**src/rtl/result_tx.sv**
```systemverilog
// Serialises a {max730, max850} pair to the microcontroller as one framed
// transfer: cs_n low, 2*DATLEN bits MSB first on a divided sclk, then done.
//
// state | meaning
// IDLE  | ready for a load, cs_n high, sclk low
// SETUP | cs_n low, first bit on sdo, sclk low for CLK_DIV cycles
// SHIFT | per bit: sclk high CLK_DIV cycles, then low CLK_DIV cycles
// HOLD  | cs_n still low, sclk low for CLK_DIV cycles before release
module result_tx #(
   parameter int DATLEN  = 12,
   parameter int CLK_DIV = 4
) (
   input  logic              clk,
   input  logic              rst,
   input  logic [DATLEN-1:0] max730,
   input  logic [DATLEN-1:0] max850,
   input  logic              load,
   output logic              ready,
   output logic              cs_n,
   output logic              sclk,
   output logic              sdo,
   output logic              done,
   output logic              lost
);

   localparam int FW   = 2 * DATLEN;
   localparam int DIVW = (CLK_DIV > 1) ? $clog2(CLK_DIV) : 1;
   localparam int BITW = $clog2(FW);
   localparam logic [DIVW-1:0] DIV_LAST = DIVW'(CLK_DIV - 1);
   localparam logic [BITW-1:0] BIT_LAST = BITW'(FW - 1);

   typedef enum logic [1:0] {IDLE, SETUP, SHIFT, HOLD} state_t;

   state_t          state_q;
   logic [DIVW-1:0] div_q;
   logic [BITW-1:0] bit_q;
   logic [FW-1:0]   shreg_q;
   logic            ready_q;
   logic            cs_n_q;
   logic            sclk_q;
   logic            sdo_q;
   logic            done_q;
   logic            lost_q;

   logic accept;
   logic div_end;

   assign accept  = load & ready_q;
   assign div_end = (div_q == '0);

   always_ff @(posedge clk) begin
      if (rst) begin
         state_q <= IDLE;
         div_q   <= '0;
         bit_q   <= '0;
         shreg_q <= '0;
         ready_q <= 1'b1;
         cs_n_q  <= 1'b1;
         sclk_q  <= 1'b0;
         sdo_q   <= 1'b0;
         done_q  <= 1'b0;
         lost_q  <= 1'b0;
      end else begin
         done_q <= 1'b0;
         if (load && !ready_q) begin
            lost_q <= 1'b1;
         end
         case (state_q)
            IDLE: begin
               if (accept) begin
                  shreg_q <= {max730, max850};
                  sdo_q   <= max730[DATLEN-1];
                  ready_q <= 1'b0;
                  cs_n_q  <= 1'b0;
                  sclk_q  <= 1'b0;
                  div_q   <= DIV_LAST;
                  state_q <= SETUP;
               end
            end
            SETUP: begin
               if (div_end) begin
                  sclk_q  <= 1'b1;
                  div_q   <= DIV_LAST;
                  bit_q   <= BIT_LAST;
                  state_q <= SHIFT;
               end else begin
                  div_q <= div_q - 1'b1;
               end
            end
            SHIFT: begin
               if (!div_end) begin
                  div_q <= div_q - 1'b1;
               end else begin
                  div_q <= DIV_LAST;
                  // sdo only moves on the falling sclk edge, so it is stable across the rising edge
                  if (sclk_q) begin
                     sclk_q  <= 1'b0;
                     shreg_q <= {shreg_q[FW-2:0], 1'b0};
                     sdo_q   <= shreg_q[FW-2];
                  end else if (bit_q == '0) begin
                     state_q <= HOLD;
                  end else begin
                     bit_q  <= bit_q - 1'b1;
                     sclk_q <= 1'b1;
                  end
               end
            end
            HOLD: begin
               if (div_end) begin
                  cs_n_q  <= 1'b1;
                  done_q  <= 1'b1;
                  ready_q <= 1'b1;
                  sdo_q   <= 1'b0;
                  shreg_q <= '0;
                  state_q <= IDLE;
               end else begin
                  div_q <= div_q - 1'b1;
               end
            end
            default: begin
               state_q <= IDLE;
               ready_q <= 1'b1;
               cs_n_q  <= 1'b1;
               sclk_q  <= 1'b0;
               sdo_q   <= 1'b0;
            end
         endcase
      end
   end

   assign ready = ready_q;
   assign cs_n  = cs_n_q;
   assign sclk  = sclk_q;
   assign sdo   = sdo_q;
   assign done  = done_q;
   assign lost  = lost_q;

endmodule
```
**config.mk**
```make
export PLATFORM = asap7
export DESIGN_NAME = result_tx
export DESIGN_NICKNAME = d
export VERILOG_FILES = /design/src/rtl/result_tx.sv
export SDC_FILE = /design/constraint.sdc
export NUM_CORES = 1
export LEC_CHECK = 0
export BUFFER_PORTS_ARGS = -buffer_cell BUFx4_ASAP7_75t_R
export CORE_UTILIZATION = 52
export CORNER = BC
export CTS_BUF_LIST = BUFx16f_ASAP7_75t_R
export CTS_CLUSTER_DIAMETER = 30
export DETAILED_ROUTE_END_ITERATION = 8
export GPL_ROUTABILITY_DRIVEN = 0
export HOLD_SLACK_MARGIN = 12.0
export MAX_ROUTING_LAYER = M5
export PLACE_DENSITY = 0.83
export SYNTH_ARGS = -nofsm -noshare
export SYNTH_HDL_FRONTEND = slang
export SYNTH_SLANG_ARGS = --single-unit
```
**constraint.sdc**
```tcl
# times in ps, capacitances in fF
create_clock -name clk -period 200 [get_ports clk]
set_clock_uncertainty 20 [all_clocks]
set_input_delay 20 -clock clk [delete_from_list [all_inputs] [get_ports clk]]
set_output_delay 20 -clock clk [all_outputs]
set_load 5 [all_outputs]
```
==> results of run 1 <==
-- registers in the layout (all words and copies together) (netlist names) --
name / count
shreg_q: 23
sdo: 1
state_q: 2
lost: 1
div_q: 2
sclk: 1
bit_q: 5
done: 1
cs_n: 1
-- worst max-delay path by stage --
stage                     startpoint          end  slack [ps]
final                     state_q[0]  shreg_q[11]           5
after global routing      state_q[1]          sdo           2
after CTS                 state_q[0]  shreg_q[10]           7
after detailed placement  state_q[0]  shreg_q[10]           7
after global placement    state_q[0]  shreg_q[11]          10
after floorplan             div_q[1]  shreg_q[14]           2
-- cells in the mapped netlist --
cell type	number	share of area
OA211x2_ASAP7_75t_R	19	0.077
BUFx2_ASAP7_75t_R	12	0.030
NOR2x1_ASAP7_75t_R	1	0.0030
AND4x1_ASAP7_75t_R	2	0.0071
INVx1_ASAP7_75t_R	34	0.052
AOI221x1_ASAP7_75t_R	1	0.0071
AND2x4_ASAP7_75t_R	1	0.0051
NAND2x2_ASAP7_75t_R	1	0.0051
AOI21x1_ASAP7_75t_R	5	0.020
DFFHQNx1_ASAP7_75t_R	37	0.37
AND2x2_ASAP7_75t_R	6	0.018
BUFx12f_ASAP7_75t_R	2	0.018
OA33x2_ASAP7_75t_R	2	0.010
BUFx3_ASAP7_75t_R	2	0.0061
AND3x2_ASAP7_75t_R	8	0.028
OAI21x1_ASAP7_75t_R	2	0.0081
AND3x1_ASAP7_75t_R	16	0.048
OR2x2_ASAP7_75t_R	1	0.0030
AO21x1_ASAP7_75t_R	25	0.076
INVx2_ASAP7_75t_R	2	0.0040
AO221x1_ASAP7_75t_R	9	0.045
AND5x1_ASAP7_75t_R	2	0.0081
OA21x2_ASAP7_75t_R	3	0.011
OR4x1_ASAP7_75t_R	3	0.011
NAND2x1_ASAP7_75t_R	33	0.10
OR5x1_ASAP7_75t_R	1	0.0040
OR3x1_ASAP7_75t_R	2	0.0061
BUFx6f_ASAP7_75t_R	3	0.015
-- critical path: stages, from the launching register on --
cell	delay (ps)
DFFHQNx1_ASAP7_75t_R	48
AND2x4_ASAP7_75t_R	21
OA33x2_ASAP7_75t_R	30
BUFx3_ASAP7_75t_R	26
AO221x1_ASAP7_75t_R	27
AND3x2_ASAP7_75t_R	14
-- final cells by class --
| type | count | area (µm²) |
|---|---|---|
| fillers | 253 | 16.81 |
| multi-input cells | 143 | 14.46 |
| flip-flops and latches | 37 | 10.79 |
| clock inverters | 2 | 0.1021 |
| repair buffers | 77 | 6.984 |
| clock buffers | 5 | 1.604 |
| well taps | 54 | 1.575 |
| inverters | 36 | 1.604 |
-- logic make-up (layout without fill, tap and decap cells) --
logic type,Yosys count,count (layout),synth area share
AOI/OAI and AO/OA,66,66,0.2540
DFF,37,37,0.3737
buffers and inverters,55,120,0.1253
and+or+nand+nor,77,77,0.2470
-- power breakdown --
part | internal [W] | total [W] | switching [W]
Combinational | 0.000355 | 0.000724 | 0.000369
Clock | 0.000230 | 0.000344 | 0.000115
Sequential | 0.000447 | 0.000518 | 0.0000709
-- placed cells by master (no fill, tap or decap) --
cell type / n
NOR2x1_ASAP7_75t_R: 1
AND2x4_ASAP7_75t_R: 1
OA33x2_ASAP7_75t_R: 2
OR2x2_ASAP7_75t_R: 1
BUFx3_ASAP7_75t_R: 15
BUFx6f_ASAP7_75t_R: 3
OR5x1_ASAP7_75t_R: 1
AND2x2_ASAP7_75t_R: 6
DFFHQNx1_ASAP7_75t_R: 37
BUFx2_ASAP7_75t_R: 27
INVx1_ASAP7_75t_R: 35
OA211x2_ASAP7_75t_R: 19
NAND2x1_ASAP7_75t_R: 33
AOI21x1_ASAP7_75t_R: 5
BUFx4_ASAP7_75t_R: 32
AND3x2_ASAP7_75t_R: 8
AND5x1_ASAP7_75t_R: 2
AO21x1_ASAP7_75t_R: 25
AND3x1_ASAP7_75t_R: 16
AND4x1_ASAP7_75t_R: 2
BUFx16f_ASAP7_75t_R: 5
AO221x1_ASAP7_75t_R: 9
OR4x1_ASAP7_75t_R: 3
OR3x1_ASAP7_75t_R: 2
OA21x2_ASAP7_75t_R: 3
NAND2x2_ASAP7_75t_R: 1
OAI21x1_ASAP7_75t_R: 2
INVx2_ASAP7_75t_R: 3
AOI221x1_ASAP7_75t_R: 1
-- through the flow --
| step | util | worst slack, ps | total power [W] |
|---|---|---|---|
| finish | 0.6883 | 5.142 | 0.001586 |
| global route | 0.6883 | 2.181 | 0.001632 |
| CTS | 0.6883 | 7.022 | 0.001585 |
| detailed placement | 0.6202 | 7.355 | 0.001227 |
| global placement | 0.6202 | 9.974 | 0.001221 |
| floorplan | - | 1.686 | 0.001138 |
-- per-layer routing --
metal	GRT usage	vias to the layer above	routed length (µm)
M7	-	-	0
M6	-	0	0
M5	0.02513	0	21
M4	0.02590	24	50
M3	0.1694	132	277
M2	0.1708	1213	203
M1	-	934	-
==> flow_summary.json, run 1 <==
{
  "drtPass1Iterations": 3,
  "rsz_0062_raised_after_global_routing": "false",
  "drc": 0,
  "numCtsBuffers": 5,
  "post_route_cells_drive_above_1_share": 0.4200,
  "detail_route.iter0.violations": 64,
  "final-setup-viol-count": 0,
  "outcome": "finished, final reports clean",
  "detailroute.via_count": 2303,
  "critical_path.startpoint_type": "flop",
  "global_route_wire_length_before_repair_um": 945,
  "crit_arrival_ps": 201,
  "grt-ovfl-total": 0,
  "stdcell_count": 354,
  "finalSetupTns_ps": 0,
  "port_buffers": 32,
  "crit_path_end_kind": "flop",
  "rrSetupSlack_ps": 5,
  "die_y_um": 9.450,
  "pwr_density_cell_nw_per_um2": 42720,
  "ios": 33,
  "layout.nets": 327,
  "cell_total_after_placement": 320,
  "clock_tree.root_cell": "BUFx16f_ASAP7_75t_R",
  "tritoncts": "built",
  "floorplan.initialDensity": 0.5353,
  "cellLeakagePower_nw": 23.52,
  "min_period_ps": 194.9,
  "grt_max_degree": 27,
  "origin_of_the_critical_flop_to_flop_path": "state_q[0]",
  "worst_skew_pair.late_latency_ps": 31,
  "clock.fmax_mhz": 5132,
  "postCtsSetupBuffers": 0,
  "reg2reg_to": "shreg_q[11]",
  "slew_headroom": 0.7691,
  "via_per_inst": 6.506,
  "worst_hold_path.num_cells": 4,
  "placed_cell_area_um2": 33.45,
  "area_growth_syn_to_layout_pct": 28.59,
  "maximum_clock_path_buffer_count": 2,
  "die_w_um": 9.450,
  "area_of_the_core_region_um2": 53.93,
  "report.final.slew_viol_count": 0,
  "critical_path_start_end_classification": "reg2reg",
  "first_global_vias": 2211,
  "wl_um": 553,
  "rows": 27,
  "fin_crit_sh": 0.9743,
  "final_hold_viol_count": 0,
  "antenna_cells": 0,
  "post-route-cell-area_um2": 37.12,
  "cp_max_fo": 16,
  "post_cts_hold_buffer_count": 27,
  "hold_path_startpoint": "load",
  "postSynthNetCount": 262,
  "h-tree-depth": 2,
  "place.detailed.hpwl_um": 369.1,
  "yosysWarningCount": 1,
  "synth.ff_latch_count": 37,
  "postRouteAntennaNets": 0,
  "timing.hold.ws_ps": 14.73,
  "overall_track_demand_over_capacity_in_global_routing": 0.1052,
  "clk_transition_reported_paths_ps": 8,
  "synth.yosys.seq_area_share": 0.3737,
  "worst-r2r-cell-count": 5,
  "drv_cap": 0,
  "clkSinkCount": 37,
  "synth.avg_cell_area_um2": 0.1228,
  "hold-path-endpoint": "lost",
  "ir_worst_vdd_mv": 13.09,
  "synth_cell_type_count": 28,
  "worstHoldPathType": "in2reg",
  "die_area_um2": 89.30,
  "tightest_slew_ps": 73.88,
  "cts_resized": 0,
  "post_drt_wl_per_cell_um": 1.562,
  "critPathRequiredTime_ps": 206,
  "syn-cell-area_um2": 28.87,
  "number_of_instances_in_the_synthesized_netlist": 235
}
No activity file was read; power rests on OpenSTA's default activity.
==> run 2: changes to the inputs <==
Settings changed: PLACE_DENSITY 0.83 to 0.78.
==> run 2 against run 1 <==
- first-iteration DRC count down 39%
- combinational power down 2%
- power up 0.44%
- critical path depth unchanged
- non-clock buffer count unchanged
- sequential share of layout area down 0.068 points
- register-to-register slack better by 7 ps
- worst setup slack better by 6.8 ps
- critical path type unchanged
- critical endpoint is now bit_q[3]
==> flow_summary.json, run 2 (synthesis gave the netlist of run 1 again) <==
{
  "max_incr_delay_on_cp_ps": 47,
  "register_containing_the_most_flip_flops_in_the_final_layout": "shreg_q",
  "worst-r2r-cell-count": 5,
  "drc": 0,
  "worstHoldPathType": "in2reg",
  "clock.fmax_mhz": 5317,
  "overall_track_demand_over_capacity_in_global_routing": 0.1054,
  "finalSetupTns_ps": 0,
  "maximum_clock_path_buffer_count": 2,
  "report.final.slew_viol_count": 0,
  "clock_tree.root_cell": "BUFx16f_ASAP7_75t_R",
  "detailroute.via_count": 2269,
  "postRouteAntennaNets": 0,
  "fin_crit_sh": 0.9404,
  "post_drt_wl_per_cell_um": 1.583,
  "h-tree-depth": 2,
  "die_w_um": 9.450,
  "origin_of_the_critical_flop_to_flop_path": "state_q[0]",
  "layout.nets": 327,
  "cp_max_fo": 25,
  "rsz_0062_raised_after_global_routing": "false",
  "postCtsSetupBuffers": 0,
  "commonest_cells_after_routing_fill_and_taps_aside": "37 x DFFHQNx1_ASAP7_75t_R, 34 x INVx1_ASAP7_75t_R, 33 x NAND2x1_ASAP7_75t_R",
  "worst_hold_path.num_cells": 4,
  "via_per_inst": 6.392,
  "tritoncts": "built",
  "hold-path-endpoint": "lost",
  "min_period_ps": 188.1,
  "place.detailed.hpwl_um": 368.9,
  "reg2reg_to": "bit_q[3]",
  "stdcell_count": 355,
  "first_global_vias": 2237,
  "critical-path-top-delay-family": "flip-flops",
  "global_route_wire_length_before_repair_um": 947,
  "critPathRequiredTime_ps": 201,
  "area_growth_syn_to_layout_pct": 28.89,
  "die_y_um": 9.450,
  "cell_total_after_placement": 319,
  "post_route_cells_drive_above_1_share": 0.4252,
  "rrSetupSlack_ps": 12,
  "grt-ovfl-total": 0,
  "pwr_density_cell_nw_per_um2": 42810,
  "layout_top_registers": "shreg_q: 23 flops, bit_q: 5 flops",
  "critical_path.slowest_cell": "DFFHQNx1_ASAP7_75t_R",
  "final-setup-viol-count": 0,
  "die_area_um2": 89.30,
  "tightest_slew_ps": 38.41,
  "slew_headroom": 0.8800,
  "hold_path_startpoint": "load",
  "clk_transition_reported_paths_ps": 8,
  "outcome": "finished, final reports clean",
  "crit_arrival_ps": 189,
  "final_hold_viol_count": 0,
  "grt_max_degree": 26,
  "detail_route.iter0.violations": 39,
  "floorplan.initialDensity": 0.5353,
  "drtPass1Iterations": 3,
  "numCtsBuffers": 5,
  "port_buffers": 32,
  "worst_skew_pair.late_latency_ps": 31,
  "cts_resized": 0,
  "most_common_cell_after_layout_fill_and_taps_aside": "DFFHQNx1_ASAP7_75t_R",
  "path_cells": "BUFx6f > NAND2x1 > OR4x1 > OA33x2 > OAI21x1",
  "critPathBufInv": 1,
  "drv_cap": 0,
  "ir_worst_vdd_mv": 10.86,
  "wl_um": 562,
  "critical_path_start_end_classification": "reg2reg",
  "largest_register_ff_count": 23,
  "rows": 27,
  "antenna_cells": 0,
  "ios": 33,
  "cellLeakagePower_nw": 23.54,
  "critical_path.startpoint_type": "flop",
  "clkSinkCount": 37,
  "crit_path_end_kind": "flop",
  "area_of_the_core_region_um2": 53.93
}
run 2: cell count changes in the layout (fill, tap and decap cells not counted), sizes merged:
cell,delta
INV,+1
run 2: layout make-up:
type                            count  area, µm²
Timing Repair Buffer               77      6.969
Clock inverter                      3     0.2041
Tap cell                           54      1.575
Sequential cell                    37      10.79
Clock buffer                        5      1.604
Multi-Input combinational cell    143      14.46
Fill cell                         284      16.72
Inverter                           36      1.604
run 2: power by group:
group | internal [W] | leakage (nW) | switching (W)
clock network | 0.000234 | 1.76 | 0.000124
logic | 0.000350 | 15.8 | 0.000362
registers | 0.000447 | 5.98 | 0.0000752
total | 0.00103 | 23.5 | 0.000562
run 2: tightest hold or removal path: stages:
cell	delay (ps)
BUFx2_ASAP7_75t_R	10
BUFx4_ASAP7_75t_R	19
AO21x1_ASAP7_75t_R	14
AND2x2_ASAP7_75t_R	13
run 2: worst max path at each step:
stage          slack, ps           to       start  cells after the start
3_5_place_dp          13   state_q[0]  state_q[1]                      6
2_1_floorplan          2  shreg_q[14]    div_q[1]                      6
5_1_grt                6  shreg_q[21]  state_q[0]                      5
3_3_place_gp          14   state_q[0]  state_q[1]                      6
4_1_cts               14   state_q[0]  state_q[1]                      6
6_report              12     bit_q[3]  state_q[0]                      5
run 2: per-layer routing:
metal | global-route usage | wire, µm | up-vias
M1 | - | - | 935
M3 | 0.1644 | 271 | 124
M6 | - | 0 | 0
M7 | - | 0 | -
M4 | 0.02590 | 46 | 23
M2 | 0.1740 | 220 | 1187
M5 | 0.02900 | 24 | 0
run 2: timing repair:
item / CTS / global route
setup endpoints to repair: 0 / 0
endpoints found under the hold margin: 30 / 0
hold buffers: 28 / 0
run 2: metrics by stage:
step                      total power (W)    util  hold slack [ps]  worst slack (ps)  instance area (µm²)
after CTS                        0.001594  0.6899            13.74             13.99                37.21
after global routing             0.001638  0.6899            13.03             6.494                37.21
after global placement           0.001216  0.6185            17.98             13.81                33.36
final                            0.001593  0.6899            14.51             11.93                37.21
after floorplan                  0.001138       -            13.76             1.686                28.87
after detailed placement         0.001220  0.6185            17.91             12.62                33.36
==> run 3: changes to the inputs <==
Settings changed: PLACE_DENSITY 0.78 to 0.82.
==> run 3 against run 2 <==
- worst hold slack worse by 0.65 ps
- fmax shrank 3.1%
- non-clock buffer count is 1 higher
- clock-buffer cell count stayed put
- critical path depth unchanged
- first-iteration DRC count rose by 36%
- register-to-register slack got worse by 6 ps
- worst setup slack worse by 6.1 ps
- largest power group unchanged
==> flow_summary.json, run 3 (synthesis gave the netlist of run 1 again) <==
{
  "numCtsBuffers": 5,
  "worst_skew_pair.late_latency_ps": 31,
  "netSwitchingPower_w": 0.0005610,
  "postCtsSetupBuffers": 0,
  "overall_track_demand_over_capacity_in_global_routing": 0.1073,
  "floorplan.initialDensity": 0.5353,
  "ir_worst_vdd_mv": 10.65,
  "sequential_power_share": 0.327,
  "critPathRequiredTime_ps": 206,
  "grt-ovfl-total": 0,
  "dp_slack_ps": 4.299,
  "rsz_0062_raised_after_global_routing": "false",
  "stdcell_count": 356,
  "min_period_ps": 194.1,
  "most_common_cell_after_layout_fill_and_taps_aside": "DFFHQNx1_ASAP7_75t_R",
  "cell_total_after_placement": 321,
  "post_drt_wl_per_cell_um": 1.596,
  "detail_route.iter0.violations": 53,
  "netSwitchingFraction": 0.3515,
  "clock_tree.root_cell": "BUFx16f_ASAP7_75t_R",
  "largest_register_ff_count": 23,
  "clock.fmax_mhz": 5151,
  "global_route_wire_length_before_repair_um": 938,
  "port_buffers": 32,
  "fin_crit_sh": 0.9706,
  "critical_path.startpoint_type": "flop",
  "wl_m2_um": 209,
  "max_incr_delay_on_cp_ps": 51,
  "die_y_um": 9.450,
  "pwr_density_cell_nw_per_um2": 42870,
  "grt_max_degree": 26,
  "postRouteAntennaNets": 0,
  "clkPwrFrac": 0.219,
  "cp_max_fo": 16,
  "final-setup-viol-count": 0,
  "area_of_the_core_region_um2": 53.93,
  "place.detailed.hpwl_um": 376.1,
  "path_cells": "AND2x4 > OA33x2 > BUFx3 > AO221x1 > AND3x2",
  "drtPass1Iterations": 4,
  "crit_path_end_kind": "flop",
  "final_hold_viol_count": 0,
  "area_growth_syn_to_layout_pct": 28.94,
  "tritoncts": "built",
  "finalSetupTns_ps": 0,
  "drv_cap": 0,
  "clk_transition_reported_paths_ps": 8,
  "critical_path_start_end_classification": "reg2reg",
  "tightest_slew_ps": 40.27,
  "maximum_clock_path_buffer_count": 2,
  "layout.nets": 328,
  "wl_um": 568,
  "m4RoutedLength_um": 52,
  "report.final.slew_viol_count": 0,
  "rows": 27,
  "outcome": "finished, final reports clean",
  "postLayoutCoreUtil": 0.6902,
  "commonest_cells_after_routing_fill_and_taps_aside": "36 x DFFHQNx1_ASAP7_75t_R, 35 x INVx1_ASAP7_75t_R, 33 x NAND2x1_ASAP7_75t_R",
  "crit_arrival_ps": 200,
  "die_area_um2": 89.30,
  "slew_headroom": 0.8742,
  "register_containing_the_most_flip_flops_in_the_final_layout": "shreg_q",
  "post_route_cells_drive_above_1_share": 0.4272,
  "clkSinkCount": 37,
  "power_report.internal_total_w": 0.001035,
  "fill_cells": 256,
  "die_w_um": 9.450,
  "antenna_cells": 0,
  "route.m3.wl_um": 287,
  "drc": 0,
  "cellLeakagePower_nw": 23.55,
  "pwr-share-comb": 0.454,
  "ios": 33,
  "worstHoldPathType": "in2reg",
  "first_global_vias": 2119,
  "fin_ws_ps": 5.876,
  "via_per_inst": 6.396,
  "detailroute.via_count": 2277,
  "layout_top_registers": "shreg_q: 23 flops, bit_q: 5 flops",
  "h-tree-depth": 2,
  "critical_path.slowest_cell": "DFFHQNx2_ASAP7_75t_R"
}
[run 3: final timing paths]
check / from / endpoint / slack (ps) / cells after the start
min: load / lost / 14 / 4
min reg2reg: shreg_q[11] / shreg_q[11] / 26 / 2
max: state_q[0] / shreg_q[8] / 6 / 5
max reg2reg: state_q[0] / shreg_q[8] / 6 / 5
[run 3: worst max-delay path: cells and delay by family (launching register included)]
kind,cells,cell delay [ps]
flip-flops,1,51
AND/OR/NAND/NOR,2,33
AO/OA/AOI/OAI,2,56
buffers and inverters,1,27
[run 3: what timing repair did]
item / CTS / global route
setup endpoints to repair: 0 / 1
hold buffers: 27 / 0
gates resized for setup: 0 / 1
hold endpoints to repair: 30 / 0
[run 3: per-layer routing]
layer / part of all wire / track usage / vias to the layer above
M1: - / - / 937
M3: 0.51 / 0.1687 / 126
M7: 0 / - / -
M6: 0 / - / 0
M5: 0.033 / 0.02803 / 0
M2: 0.37 / 0.1749 / 1193
M4: 0.092 / 0.02868 / 21
[run 3: area by class of cell]
type | count | area, µm² | share of cell area
clock buffer | 5 | 1.604 | 0.04309
clock inverter | 3 | 0.1604 | 0.004309
inverter | 36 | 1.604 | 0.04309
multi-input combinational | 143 | 14.46 | 0.3886
sequential | 37 | 10.80 | 0.2902
tap | 54 | 1.575 | 0.04230
timing repair buffer | 78 | 7.013 | 0.1884
[run 3: power by group through the flow]
stage,registers [W],logic [W],clock network [W]
floorplan,0.000521,0.000617,0
global placement,0.000525,0.000697,0
detailed placement,0.000525,0.000703,0
CTS,0.000521,0.000721,0.000351
global route,0.000527,0.000754,0.000359
finish,0.000522,0.000724,0.000349
[run 3: stage by stage]
step / hold slack, ps / area, µm² / power (W)
floorplan: 13.76 / 28.87 / 0.001138
global placement: 17.68 / 33.48 / 0.001222
detailed placement: 17.85 / 33.48 / 0.001228
CTS: 12.87 / 37.21 / 0.001594
global route: 12.66 / 37.22 / 0.001640
finish: 13.87 / 37.22 / 0.001596
